**config.mk**
```make
export PLATFORM = ihp-sg13g2
export DESIGN_NAME = current_limit_arbiter
export DESIGN_NICKNAME = d
export VERILOG_FILES = /design/src/rtl/current_limit_pkg.sv /design/src/rtl/rr_pick.sv /design/src/rtl/current_limit_arbiter.sv
export SDC_FILE = /design/constraint.sdc
export NUM_CORES = 1
export LEC_CHECK = 0
export BUFFER_PORTS_ARGS = -buffer_cell sg13g2_buf_2
export CAP_MARGIN = 20
export CELL_PAD_IN_SITES_DETAIL_PLACEMENT = 2
export CELL_PAD_IN_SITES_GLOBAL_PLACEMENT = 2
export CORE_UTILIZATION = 30
export DETAILED_ROUTE_END_ITERATION = 6
export PLACE_DENSITY = 0.67
export SLEW_MARGIN = 20
export SYNTH_ARGS = -nofsm -noshare
export SYNTH_HDL_FRONTEND = slang
export SYNTH_SLANG_ARGS = --single-unit
```
**constraint.sdc**
```tcl
create_clock -name clk -period 2.8 [get_ports clk]
set_input_delay 0.42 -clock clk [delete_from_list [all_inputs] [get_ports clk]]
set_output_delay 0.42 -clock clk [all_outputs]
set_load 0.05 [all_outputs]
```
**src/rtl/current_limit_pkg.sv**
```systemverilog
// Shared types and width helpers for the current-limit arbiter.
package current_limit_pkg;

    typedef enum logic [1:0] {IDLE, HELD, FREE} ch_state_t;

    localparam int MAX_CH = 16;

    function automatic int cnt_w(input int n);
        return $clog2(n + 1);
    endfunction

    function automatic int age_w(input int slice);
        return $clog2(slice + 1);
    endfunction

    function automatic logic [4:0] popcount(input logic [MAX_CH-1:0] v);
        logic [4:0] c;
        c = '0;
        for (int i = 0; i < MAX_CH; i++) begin
            c = c + {4'b0, v[i]};
        end
        return c;
    endfunction

endpackage

```
**src/rtl/rr_pick.sv**
```systemverilog
// Round-robin selector: grants up to 'slots' eligible channels starting at 'start'.
module rr_pick #(
    parameter int N     = 4,
    parameter int PTR_W = 2,
    parameter int CNT_W = 3
) (
    input  logic [N-1:0]     elig,
    input  logic [PTR_W-1:0] start,
    input  logic [CNT_W-1:0] slots,
    output logic [N-1:0]     pick,
    output logic [PTR_W-1:0] next_ptr
);

    always_comb begin : scan
        logic [CNT_W-1:0] taken;
        pick     = '0;
        next_ptr = start;
        taken    = '0;
        for (int k = 0; k < N; k++) begin
            logic [PTR_W:0]   sum;
            logic [PTR_W-1:0] idx;
            sum = {1'b0, start} + (PTR_W+1)'(k);
            if (sum >= (PTR_W+1)'(N)) begin
                sum = sum - (PTR_W+1)'(N);
            end
            idx = sum[PTR_W-1:0];
            if (elig[idx] && (taken < slots)) begin
                pick[idx] = 1'b1;
                taken     = taken + CNT_W'(1);
                next_ptr  = (idx == PTR_W'(N - 1)) ? '0 : idx + PTR_W'(1);
            end
        end
    end

endmodule

```
**src/rtl/current_limit_arbiter.sv**
```systemverilog
// Shares a supply-current budget: at most MAX_ON concurrent grants, round-robin,
// minimum on-time HOLD, pre-emption of grants aged SLICE while others starve.
module current_limit_arbiter
    import current_limit_pkg::*;
#(
    parameter int N      = 4,
    parameter int MAX_ON = 2,
    parameter int HOLD   = 4,
    parameter int SLICE  = 16
) (
    input  logic                   clk,
    input  logic                   rst,
    input  logic [N-1:0]           req,
    output logic [N-1:0]           gnt,
    output logic [$clog2(N+1)-1:0] on_cnt,
    output logic                   starve
);

    localparam int CNT_W = cnt_w(N);
    localparam int AGE_W = age_w(SLICE);
    localparam int PTR_W = $clog2(N);
    localparam logic [AGE_W-1:0] HOLD_A   = AGE_W'(HOLD);
    localparam logic [AGE_W-1:0] SLICE_A  = AGE_W'(SLICE);
    localparam logic [CNT_W-1:0] MAX_ON_C = CNT_W'(MAX_ON);

    generate
        if (N < 2 || N > MAX_CH || MAX_ON < 1 || MAX_ON > N || HOLD < 1 || SLICE < HOLD) begin : g_bad_params
            $error("current_limit_arbiter: illegal parameters N=%0d MAX_ON=%0d HOLD=%0d SLICE=%0d",
                   N, MAX_ON, HOLD, SLICE);
        end
    endgenerate

    function automatic logic [AGE_W-1:0] age_sat_inc(input logic [AGE_W-1:0] a);
        return (a >= SLICE_A) ? SLICE_A : a + AGE_W'(1);
    endfunction

    function automatic ch_state_t state_of(input logic [AGE_W-1:0] a);
        return (a >= HOLD_A) ? FREE : HELD;
    endfunction

    function automatic logic [CNT_W-1:0] count(input logic [N-1:0] v);
        return CNT_W'(popcount(MAX_CH'(v)));
    endfunction

    ch_state_t        state [N];
    logic [AGE_W-1:0] age   [N];
    logic [N-1:0]     cool, free_mask, sat_mask, norm_rel, pre_cand, pre_rel, rel;
    logic [N-1:0]     waiting, pick, gnt_next;
    logic [PTR_W-1:0] rr_ptr, next_ptr;
    logic [CNT_W-1:0] remain_pre, slots;
    logic             starving;

    generate
        for (genvar i = 0; i < N; i++) begin : g_ch
            ch_state_t        st_q;
            logic [AGE_W-1:0] age_q;
            logic             gnt_q, cool_q;

            always_ff @(posedge clk or posedge rst) begin
                if (rst) begin
                    st_q   <= IDLE;
                    age_q  <= '0;
                    gnt_q  <= 1'b0;
                    cool_q <= 1'b0;
                end else begin
                    cool_q <= rel[i];
                    if (st_q == IDLE) begin
                        if (pick[i]) begin
                            st_q  <= state_of(AGE_W'(1));
                            age_q <= AGE_W'(1);
                            gnt_q <= 1'b1;
                        end
                    end else if (rel[i]) begin
                        st_q  <= IDLE;
                        age_q <= '0;
                        gnt_q <= 1'b0;
                    end else begin
                        st_q  <= state_of(age_sat_inc(age_q));
                        age_q <= age_sat_inc(age_q);
                    end
                end
            end

            assign state[i]     = st_q;
            assign age[i]       = age_q;
            assign gnt[i]       = gnt_q;
            assign cool[i]      = cool_q;
            assign free_mask[i] = (st_q == FREE);
            assign sat_mask[i]  = (age_q == SLICE_A);
        end
    endgenerate

    // Release first: voluntary drops, then at most one pre-emption (lowest saturated index).
    assign norm_rel   = free_mask & ~req;
    assign waiting    = req & ~gnt & ~cool;
    assign remain_pre = count(gnt & ~norm_rel);
    assign starving   = (|waiting) && (remain_pre == MAX_ON_C);
    assign pre_cand   = free_mask & req & sat_mask & {N{starving}};
    assign pre_rel    = pre_cand & (~pre_cand + N'(1));
    assign rel        = norm_rel | pre_rel;
    assign slots      = MAX_ON_C - count(gnt & ~rel);

    rr_pick #(
        .N     (N),
        .PTR_W (PTR_W),
        .CNT_W (CNT_W)
    ) u_rr_pick (
        .elig     (waiting),
        .start    (rr_ptr),
        .slots    (slots),
        .pick     (pick),
        .next_ptr (next_ptr)
    );

    assign gnt_next = (gnt & ~rel) | pick;

    always_ff @(posedge clk or posedge rst) begin
        if (rst) begin
            on_cnt <= '0;
            starve <= 1'b0;
            rr_ptr <= '0;
        end else begin
            on_cnt <= count(gnt_next);
            starve <= (|(req & ~gnt_next)) && (count(gnt_next) == MAX_ON_C);
            rr_ptr <= next_ptr;
        end
    end

    a_count_ok : assert property (@(posedge clk) disable iff (rst)
        (count(gnt) == on_cnt) && (on_cnt <= MAX_ON_C));

    a_no_held_release : assert property (@(posedge clk) disable iff (rst)
        ((rel & ~free_mask) == '0));

endmodule

```
==> results_dict.tcl, run 1 <==
set metrics [dict create \
    hold_path.class "register to register" \
    leakagePower_nw 752.1 \
    ys_types 36 \
    fin_skew_ns 0.003198 \
    worst_path_largest_cell_delay_ns 0.18 \
    violations "setup timing" \
    metal2Wirelength_mm 9.327 \
    vias 3647 \
    n_fill_cell 1378 \
    cts_tree "built" \
    drtIter0Drc 212 \
    path_buf_inv 25 \
    post-route-period-util 1.052 \
    max_freq_mhz 339.4 \
    peakVddDrop_mv 8.570 \
    hold_viol_final 0 \
    crit_path_start_kind "primary input" \
    cts_sinks 42 \
    syn_area_per_cell_sq_um 13.29 \
    antenna_cells 0 \
    tightest_slew_ns 0.2928 \
    die-area_sq_mm 0.03066 \
    dp_slack_ns -0.1957 \
    gr-total-overflow 0 \
    placementRows 36 \
    yosysTopAreaCell "dfrbpq_1" \
    place.gp.congestion 0.4720 \
    routed_wl_mm 16.50 \
    layout.cells.non_filler 583 \
    start_util 0.3098 \
    grt_pass1_wl_mm 23.90 \
    slew_viol_final 0 \
    worst_ep_required_time_ns 2.85 \
    syn_area_sq_mm 0.005888 \
    drc 0 \
    vias_per_cell 6.256 \
    synth_cells 443 \
    portBuffers 13 \
    p_total_mw 4.170 \
    coreArea_sq_mm 0.01901 \
    status "finished with violations" \
    final_nets 585 \
    wl_per_cell_microns 28.31 \
    slowest_stage "nor2_1" \
    synth-seq-area-share 0.3495 \
    drive_gt1_frac 0.1304 \
    grt_util_all_layers 0.06800 \
    critPathTopFamily "buffers and inverters" \
    drtAntennaViolNets 0 \
    fp.dieW_microns 175.1 \
    dp_hpwl_mm 12.00 \
    die_y_microns 175.1 \
    worstSetupPathType "primary input to register" \
    rsz0062_at_grt "true" \
    synth_fp_nets 449 \
    min_period_ns 2.946 \
    yosysWarnings 1 \
    ys_ff_latch 42 \
    slew-limit-headroom 0.8832 \
    drv_fanout 0 \
    clock_latency_ns 0.18 \
    maxCapViolations 0 \
    cts-buffers-inserted 9 \
    fin_util 0.3760 \
    setup_slack_ns -0.1463 \
    clkTransAtPathRegs_ns 0.03 \
    cp_common_cell "buf_1" \
    area_growth_pct 21.39 \
    cts_hold_buf 0 \
    grt_antenna_before_repair 0 \
    critPathMaxFanout 5 \
    route.metal4.wl_microns 505 \
    cp.arrival_ns 3.00 \
    dr_wl_metal3_mm 6.671 \
    setup_viol 6 \
    tns_ns -0.4955 \
    htreeDepth 3 \
    grt_pass1_vias 3662 \
    cts_root_buf "buf_8" \
    grt_max_degree 9 \
    synth_top_area_frac 0.3495 \
    synth_area_leaders "dfrbpq_1 (35%), o21ai_1 (8.3%), a21oi_1 (5.4%), nor2_1 (5.1%), nand2_1 (4.7%)" \
    cp-end-kind "register" \
    drt_first_pass_iters 4 \
    synthFlopType "dfrbpq_1" \
    clockBufferDepth 2 \
    dpl.cell_count 510 \
    power_density_mw_per_mm2 583.4 \
    tap_cells 0 \
    ios 14 \
]
[layout make-up]
cell class	count	area [sq um]	share of cell area
inverter	27	150.6	0.02107
clock inverter	6	32.66	0.004570
timing repair buffer	155	1243	0.1739
sequential	42	2059	0.2881
clock buffer	9	212.3	0.02970
multi-input combinational	344	3449	0.4826
[cell usage after synthesis, drive strengths merged, types with 4 or more instances]
library cell	n
a21o	12
a21oi	37
a221oi	12
a22oi	8
and2	18
and3	4
buf	30
dfrbpq	42
inv	27
mux2	5
nand2	40
nand2b	17
nand3	14
nand4	7
nor2	45
nor2b	9
nor3	12
nor4	11
o21ai	54
or2	19
xnor2	6
[what timing repair did]
action | CTS | global route
gates resized for setup | 0 | 19
endpoints found under the setup margin | 0 | 31
setup buffers | 0 | 58
endpoints found under the hold margin | 0 | 0
[metrics by stage]
step	area [sq um]	hold WS (ns)
after floorplan	5888	0.2756
after global placement	6405	0.2856
after detailed placement	6405	0.3125
after CTS	6650	0.3210
after global routing	7147	0.3481
final	7147	0.3138
[worst reg2reg max path: cells and delay by family, from the launching register on]
kind | cells | stage delay (ns)
flops | 1 | 0.18
simple gates | 6 | 0.89
xor+xnor | 1 | 0.07
buf+inv | 6 | 0.69
compound gates | 7 | 0.87
[path summary, 6_finish.rpt]
check | from | end | slack [ns] | depth (start not counted)
hold / removal | g_ch[0].age_q[1]$_DFFE_PP0P_ | g_ch[0].age_q[1]$_DFFE_PP0P_ | 0.31 | 1
max in group asynchronous | rst | g_ch[1].gnt_q$_DFFE_PP0P_ | 1.70 | 4
setup reg to reg | g_ch[0].st_q[0]$_DFFE_PP0P_ | starve$_DFF_PP0_ | -0.02 | 20
hold reg to reg | g_ch[0].age_q[1]$_DFFE_PP0P_ | g_ch[0].age_q[1]$_DFFE_PP0P_ | 0.31 | 1
min in group asynchronous | rst | g_ch[0].st_q[0]$_DFFE_PP0P_ | 0.57 | 2
setup / recovery | req[0] | g_ch[0].age_q[1]$_DFFE_PP0P_ | -0.15 | 32
[sequential cells by signal (all words and copies together) (netlist names)]
signal,count
g_ch.age_q,20
g_ch.cool_q,4
g_ch.gnt_q,4
g_ch.st_q,8
on_cnt,3
rr_ptr,2
starve,1
[placed cells by master, fill, tap and decap left out]
cell and n:
nand2b_2 7, and3_2 1, o21ai_1 54, buf_8 12, and2_1 18, nand4_1 7
nor2_2 4, a21oi_1 32, inv_1 31, buf_4 2, and3_1 3, dfrbpq_2 1
nor2b_1 7, nand2_2 6, a21oi_2 5, buf_2 30, xor2_1 3, buf_1 120
nor3_1 12, xnor2_1 6, dfrbpq_1 41, or3_2 1, inv_2 2, nor4_1 8
nand2b_1 10, and4_1 2, or4_1 3, nor2_1 41, a22oi_1 8, nand3b_1 3
mux4_1 1, nand3_1 14, nor4_2 3, nor2b_2 2, or2_1 19, a221oi_1 12
a21o_1 12, nand2_1 34, mux2_1 5, or3_1 1
[report_power, final]
group | total, mW | switching [mW] | internal [mW]
combinational | 2.46 | 1.47 | 0.994
clock | 0.427 | 0.184 | 0.243
sequential | 1.28 | 0.124 | 1.16
[cell families (layout without fill, tap and decap cells)]
logic type	Yosys count	after routing	share of synthesized area
and+or+nand+nor	206	206	0.3230
AOI/OAI and AO/OA	123	123	0.2123
DFF	42	42	0.3495
buffers and inverters	57	197	0.07119
muxes	6	6	0.02188
xor gates and xnor gates	9	9	0.02219
[per-layer routing]
metal / track usage / share of wire / vias up
Metal1: - / - / 1843
Metal2: 0.1743 / 0.57 / 1738
Metal3: 0.1035 / 0.40 / 66
Metal4: 0.002506 / 0.031 / 0
Metal5: 0 / 0 / -
Note: power is estimated with default switching activity, not from simulation.
==> run 2, diff against run 1 <==
PLACE_DENSITY = unset   (was 0.67)
PLACE_DENSITY_LB_ADDON = 0.1   (was unset)
==> run 2 against run 1 <==
  * Routed wire length increased by 1.7%
  * First-iteration DRC count down 20%
  * Critical path type is now register to register
  * Maximum frequency up 4.1%
  * The run still ends with setup timing unresolved
  * Cell count grew 4.5%
  * Flip-flop and latch count unchanged
  * Critical endpoint is now g_ch[2].age_q[1]$_DFFE_PP0P_
  * Largest cell class unchanged
  * Design area rose by 3.6%
  * Die area is the same
  * Clock skew grew 0.0024 ns
==> results_dict.tcl, run 2 (synthesis results as in run 1) <==
set metrics [dict create \
    status "finished with violations" \
    violations "setup timing" \
    leakagePower_nw 738.4 \
    grt_antenna_before_repair 0 \
    peakVddDrop_mv 8.234 \
    seqPwrFrac 0.295 \
    min_path_cells 2 \
    worst_path_largest_cell_delay_ns 0.20 \
    drive_gt1_frac 0.1379 \
    grt_pass1_wl_mm 23.64 \
    drt_first_pass_iters 4 \
    wl_per_cell_microns 27.57 \
    start_util 0.3098 \
    hold_path.class "register to register" \
    metal2Wirelength_mm 9.795 \
    setup_viol 1 \
    grt_util_all_layers 0.06658 \
    cts-buffers-inserted 9 \
    route.metal4.wl_microns 200 \
    vias 3688 \
    clock_latency_ns 0.18 \
    max_freq_mhz 353.4 \
    dpl.cell_count 530 \
    hold_viol_final 0 \
    tightest_slew_ns 0.2845 \
    antenna_cells 0 \
    dr_wl_metal3_mm 6.793 \
    layout_commonest_cell "buf_1" \
    clkTransAtPathRegs_ns 0.03 \
    slowest_stage "dfrbpq_2" \
    grt_pass1_vias 3653 \
    min_period_ns 2.830 \
    rr_startpoint "g_ch[2].st_q[0]$_DFFE_PP0P_" \
    fin_hold_ws_ns 0.3111 \
    min_to "g_ch[0].age_q[4]$_DFFE_PP0P_" \
    intPower_mw 2.511 \
    largest_reg_flops 20 \
    worstSetupPathType "register to register" \
    portBuffers 13 \
    worst_ep_required_time_ns 2.86 \
    dp_hpwl_mm 11.92 \
    fp.dieW_microns 175.1 \
    cts_root_buf "buf_8" \
    final_cell_mix "buf_1 (141), o21ai_1 (54), dfrbpq_1 (41)" \
    setup_slack_ns -0.02987 \
    n_fill_cell 1374 \
    cp-end-kind "register" \
    maxCapViolations 0 \
    gr-total-overflow 0 \
    die_y_microns 175.1 \
    grt_max_degree 9 \
    slew_viol_final 0 \
    reg.largest.list "g_ch.age_q x20, g_ch.st_q x8" \
    area_growth_pct 25.73 \
    tap_cells 0 \
    drv_fanout 0 \
    htreeDepth 3 \
    r2r-end "g_ch[2].age_q[1]$_DFFE_PP0P_" \
    drtAntennaViolNets 0 \
    p_switching_mw 1.823 \
    critPathMaxFanout 4 \
    switching_share 0.4205 \
    crit_path_start_kind "register" \
    power_density_mw_per_mm2 585.6 \
    rsz0062_at_grt "true" \
    vias_per_cell 6.056 \
    place.gp.congestion 0.4603 \
    r2r_cells 34 \
    placementRows 36 \
    slew-limit-headroom 0.8865 \
    coreArea_sq_mm 0.01901 \
    drc 0 \
    layout.cells.non_filler 609 \
    final_nets 611 \
    r2r_slack_ns -0.03 \
    routed_wl_mm 16.79 \
    die-area_sq_mm 0.03066 \
    cts_hold_buf 0 \
    p_clk_frac 0.099 \
    cts_sinks 42 \
    path_buf_inv 31 \
    cts_tree "built" \
    fin_skew_ns 0.005558 \
    power_frac_comb 0.606 \
    timing.hold.worst.start "g_ch[0].age_q[3]$_DFFE_PP0P_" \
    ios 14 \
    post-route-period-util 1.011 \
    critPathTopFamily "buffers and inverters" \
    cp_common_cell "buf_1" \
    largest_register "g_ch.age_q" \
    cp.arrival_ns 2.89 \
    clockBufferDepth 2 \
    drtIter0Drc 170 \
]
==> run 2: cell types whose count changed in the layout (fill, tap and decap cells not counted), moves of 2 or more <==
cell and change:
and2_1 -2, nor2_1 -3, and2_2 +2, buf_4 +2
buf_1 +21, nor2_2 +3, buf_8 +2
==> run 2: power groups by stage <==
stage / logic [mW] / clock network [mW] / registers (mW)
floorplan: 1.54 / 0 / 1.27
global route: 2.91 / 0.475 / 1.30
finish: 2.63 / 0.430 / 1.28
global placement: 2.25 / 0 / 1.28
detailed placement: 2.31 / 0 / 1.29
CTS: 2.32 / 0.441 / 1.28
==> run 2: worst max-delay path by stage <==
stage / start / end / slack (ns) / depth (start not counted)
after CTS: req[0] / on_cnt[0]$_DFF_PP0_ / 0.01 / 21
after global placement: req[2] / g_ch[2].age_q[4]$_DFFE_PP0P_ / -0.11 / 20
final: g_ch[2].st_q[0]$_DFFE_PP0P_ / g_ch[2].age_q[1]$_DFFE_PP0P_ / -0.03 / 34
after floorplan: req[0] / on_cnt[0]$_DFF_PP0_ / 0.21 / 18
after global routing: g_ch[2].st_q[0]$_DFFE_PP0P_ / g_ch[2].age_q[1]$_DFFE_PP0P_ / -0.18 / 34
after detailed placement: req[0] / starve$_DFF_PP0_ / -0.17 / 21
==> run 2: cell type report <==
type / instances / area, sq um / share of cell area
multi-input cells: 344 / 3469 / 0.4686
flip-flops and latches: 42 / 2059 / 0.2782
repair buffers: 181 / 1481 / 0.2000
clock buffers: 9 / 212.3 / 0.02868
inverters: 27 / 148.8 / 0.02010
clock inverters: 6 / 32.66 / 0.004412
==> run 2: worst reg2reg max path: cells and delay by family, from the launching register on <==
kind / cells / stage delay [ns]
buffers and inverters: 31 / 2.30
AND/OR/NAND/NOR: 1 / 0.05
flip-flops: 1 / 0.20
AO/OA/AOI/OAI: 2 / 0.18
==> run 2: per-stage QoR <==
| step | total power [mW] | setup TNS, ns | instance area [sq um] | utilization | setup WS, ns |
|---|---|---|---|---|---|
| after floorplan | 2.811 | 0 | 5888 | - | 0.2091 |
| after global placement | 3.533 | -1.365 | 6577 | 0.3460 | -0.1129 |
| after detailed placement | 3.600 | -2.523 | 6577 | 0.3460 | -0.1675 |
| after CTS | 4.042 | 0 | 6822 | 0.3589 | 0.01288 |
| after global routing | 4.691 | -2.637 | 7403 | 0.3895 | -0.1833 |
| final | 4.335 | -0.02987 | 7403 | 0.3895 | -0.02987 |
==> run 2: layer usage <==
layer	vias up	share of wire	track usage
Metal1	1900	-	-
Metal2	1759	0.58	0.1703
Metal3	29	0.40	0.1035
Metal4	0	0.012	0
Metal5	-	0	0
==> run 2: timing repair <==
| item | CTS | global route |
|---|---|---|
| endpoints found under the hold margin | 0 | 0 |
| setup endpoints to repair | 0 | 31 |
| setup buffers | 0 | 65 |
| resized for setup | 0 | 25 |
==> run 3, diff against run 2 <==
CTS_BUF_LIST = sg13g2_buf_16   (was unset)
==> run 3 against run 2 <==
  * The run now ends clean
  * Cell count decreased by 5.1%
  * Non-clock buffer count decreased by 31
  * Clock-buffer cell count unchanged
  * Register-to-register slack improved by 0.06 ns
  * Sequential share of layout area about the same
  * Clock power increased by 60%
  * Critical path depth decreased by 13
  * Utilization decreased by 0.057 points
  * Critical endpoint is now starve$_DFF_PP0_
  * Largest cell class unchanged
  * Largest power group unchanged
==> results_dict.tcl, run 3 (synthesis results as in run 1) <==
set metrics [dict create \
    htreeDepth 3 \
    route.metal4.wl_microns 110 \
    cts_hold_buf 0 \
    drtIter0Drc 183 \
    largest_register "g_ch.age_q" \
    clockBufferDepth 2 \
    multi_input_area_sq_mm 0.003475 \
    min_period_ns 2.766 \
    postPlaceCellArea_sq_mm 0.006577 \
    routed_wl_mm 15.59 \
    drive_gt1_frac 0.1471 \
    ff_latch_area_sq_mm 0.002059 \
    r2r_cells 21 \
    metal2Wirelength_mm 9.004 \
    vias 3528 \
    cts_root_buf "buf_16" \
    setup_slack_ns 0.03359 \
    fp.dieW_microns 175.1 \
    layout_commonest_cell "buf_1" \
    wl_per_cell_microns 26.97 \
    final_cell_mix "buf_1 (108), o21ai_1 (54), dfrbpq_1 (41)" \
    dp_hpwl_mm 11.92 \
    dp_slack_ns -0.1675 \
    cts_tree "built" \
    maxCapViolations 0 \
    timing.hold.worst.start "g_ch[0].age_q[3]$_DFFE_PP0P_" \
    final_nets 580 \
    clock_latency_ns 0.16 \
    r2r_slack_ns 0.03 \
    grt_util_all_layers 0.06697 \
    cts_sinks 42 \
    place.gp.congestion 0.4603 \
    fin_skew_ns 0.002766 \
    reg.largest.list "g_ch.age_q x20, g_ch.st_q x8" \
    status "finished, final reports clean" \
    min_path_cells 2 \
    grt_antenna_before_repair 0 \
    vias_per_cell 6.104 \
    area_growth_pct 25.55 \
    max_freq_mhz 361.5 \
    r2r-end "starve$_DFF_PP0_" \
    cts-buffers-inserted 9 \
    ios 14 \
    gr-total-overflow 0 \
    slew_viol_final 0 \
    die-area_sq_mm 0.03066 \
    peakVddDrop_mv 8.270 \
    setup_viol 0 \
    drtAntennaViolNets 0 \
    cp-end-kind "register" \
    dr.max_layer_used "Metal4" \
    portBuffers 13 \
    drt_first_pass_iters 4 \
    drc 0 \
    worstSetupPathType "register to register" \
    post-route-period-util 0.9880 \
    largest_reg_flops 20 \
    dr_wl_metal3_mm 6.473 \
    hold_viol_final 0 \
    leakagePower_nw 745.9 \
    grt_pass1_vias 3661 \
    stdcell_area_sq_mm 0.007392 \
    critPathMaxFanout 6 \
    dpl.cell_count 530 \
    worst_ep_required_time_ns 2.84 \
    n_fill_cell 1351 \
    tns_ns 0 \
    placementRows 36 \
    rsz0062_at_grt "true" \
    coreArea_sq_mm 0.01901 \
    tap_cells 0 \
    slew-limit-headroom 0.8878 \
    die_y_microns 175.1 \
    cp.arrival_ns 2.81 \
    grt_max_degree 9 \
    power_density_mw_per_mm2 612.4 \
    rr_startpoint "g_ch[2].st_q[0]$_DFFE_PP0P_" \
    min_to "g_ch[0].age_q[4]$_DFFE_PP0P_" \
    drv_fanout 0 \
    grt_pass1_wl_mm 23.78 \
    hold_path.class "register to register" \
    tightest_slew_ns 0.2814 \
    layout.cells.non_filler 578 \
    start_util 0.3098 \
    clkTransAtPathRegs_ns 0.02 \
    p_total_mw 4.527 \
    crit_path_start_kind "register" \
    antenna_cells 0 \
]
## run 3: cell count changes in the layout (fill, tap and decap cells not counted), sizes merged
cell / before / now
buf: 190 / 159
## run 3: report_power, final
| group | switching (mW) | internal (mW) | total, mW |
|---|---|---|---|
| Sequential | 0.119 | 1.16 | 1.28 |
| Clock | 0.212 | 0.473 | 0.686 |
| Combinational | 1.47 | 1.09 | 2.56 |
## run 3: repair_timing
item | in CTS | in global routing
resized for setup | 0 | 22
setup buffers | 0 | 33
endpoints found under the setup margin | 0 | 32
hold endpoints to repair | 0 | 0
## run 3: worst max-delay path by stage
stage / from / end / slack, ns / depth (start not counted)
finish: g_ch[2].st_q[0]$_DFFE_PP0P_ / starve$_DFF_PP0_ / 0.03 / 21
CTS: req[0] / on_cnt[0]$_DFF_PP0_ / 0.01 / 21
global route: g_ch[2].st_q[0]$_DFFE_PP0P_ / on_cnt[0]$_DFF_PP0_ / -0.18 / 20
detailed placement: req[0] / starve$_DFF_PP0_ / -0.17 / 21
floorplan: req[0] / on_cnt[0]$_DFF_PP0_ / 0.21 / 18
global placement: req[2] / g_ch[2].age_q[4]$_DFFE_PP0P_ / -0.11 / 20
## run 3: per-stage QoR
step	hold WS, ns	util
6_report	0.3091	0.3889
5_1_grt	0.3353	0.3889
4_1_cts	0.3151	0.3692
3_5_place_dp	0.3079	0.3460
3_3_place_gp	0.2991	0.3460
2_1_floorplan	0.2756	-
## run 3: final cells by class
type / instances / share of cell area
inverter: 27 / 0.02013
clock buffer: 9 / 0.05523
timing repair buffer: 150 / 0.1716
multi-input combinational: 344 / 0.4701
clock inverter: 6 / 0.004418
sequential: 42 / 0.2786
## run 3: critical path, stage by stage (launching register included)
cell,delay [ns]
dfrbpq_2,0.19
nand2b_2,0.13
o21ai_1,0.12
buf_2,0.12
xnor2_1,0.07
a221oi_1,0.23
buf_2,0.16
buf_8,0.08
o21ai_1,0.10
buf_1,0.10
xor2_1,0.11
a221oi_1,0.16
buf_2,0.14
a21oi_2,0.07
and2_1,0.09
or3_1,0.16
buf_8,0.09
o21ai_1,0.10
nand3_1,0.17
buf_1,0.11
a22oi_1,0.08
a21oi_1,0.07
## run 3: per-layer routing
layer | GRT usage | vias to the layer above
Metal5 | 0 | -
Metal4 | 0 | 0
Metal3 | 0.1033 | 27
Metal2 | 0.1723 | 1663
Metal1 | - | 1838
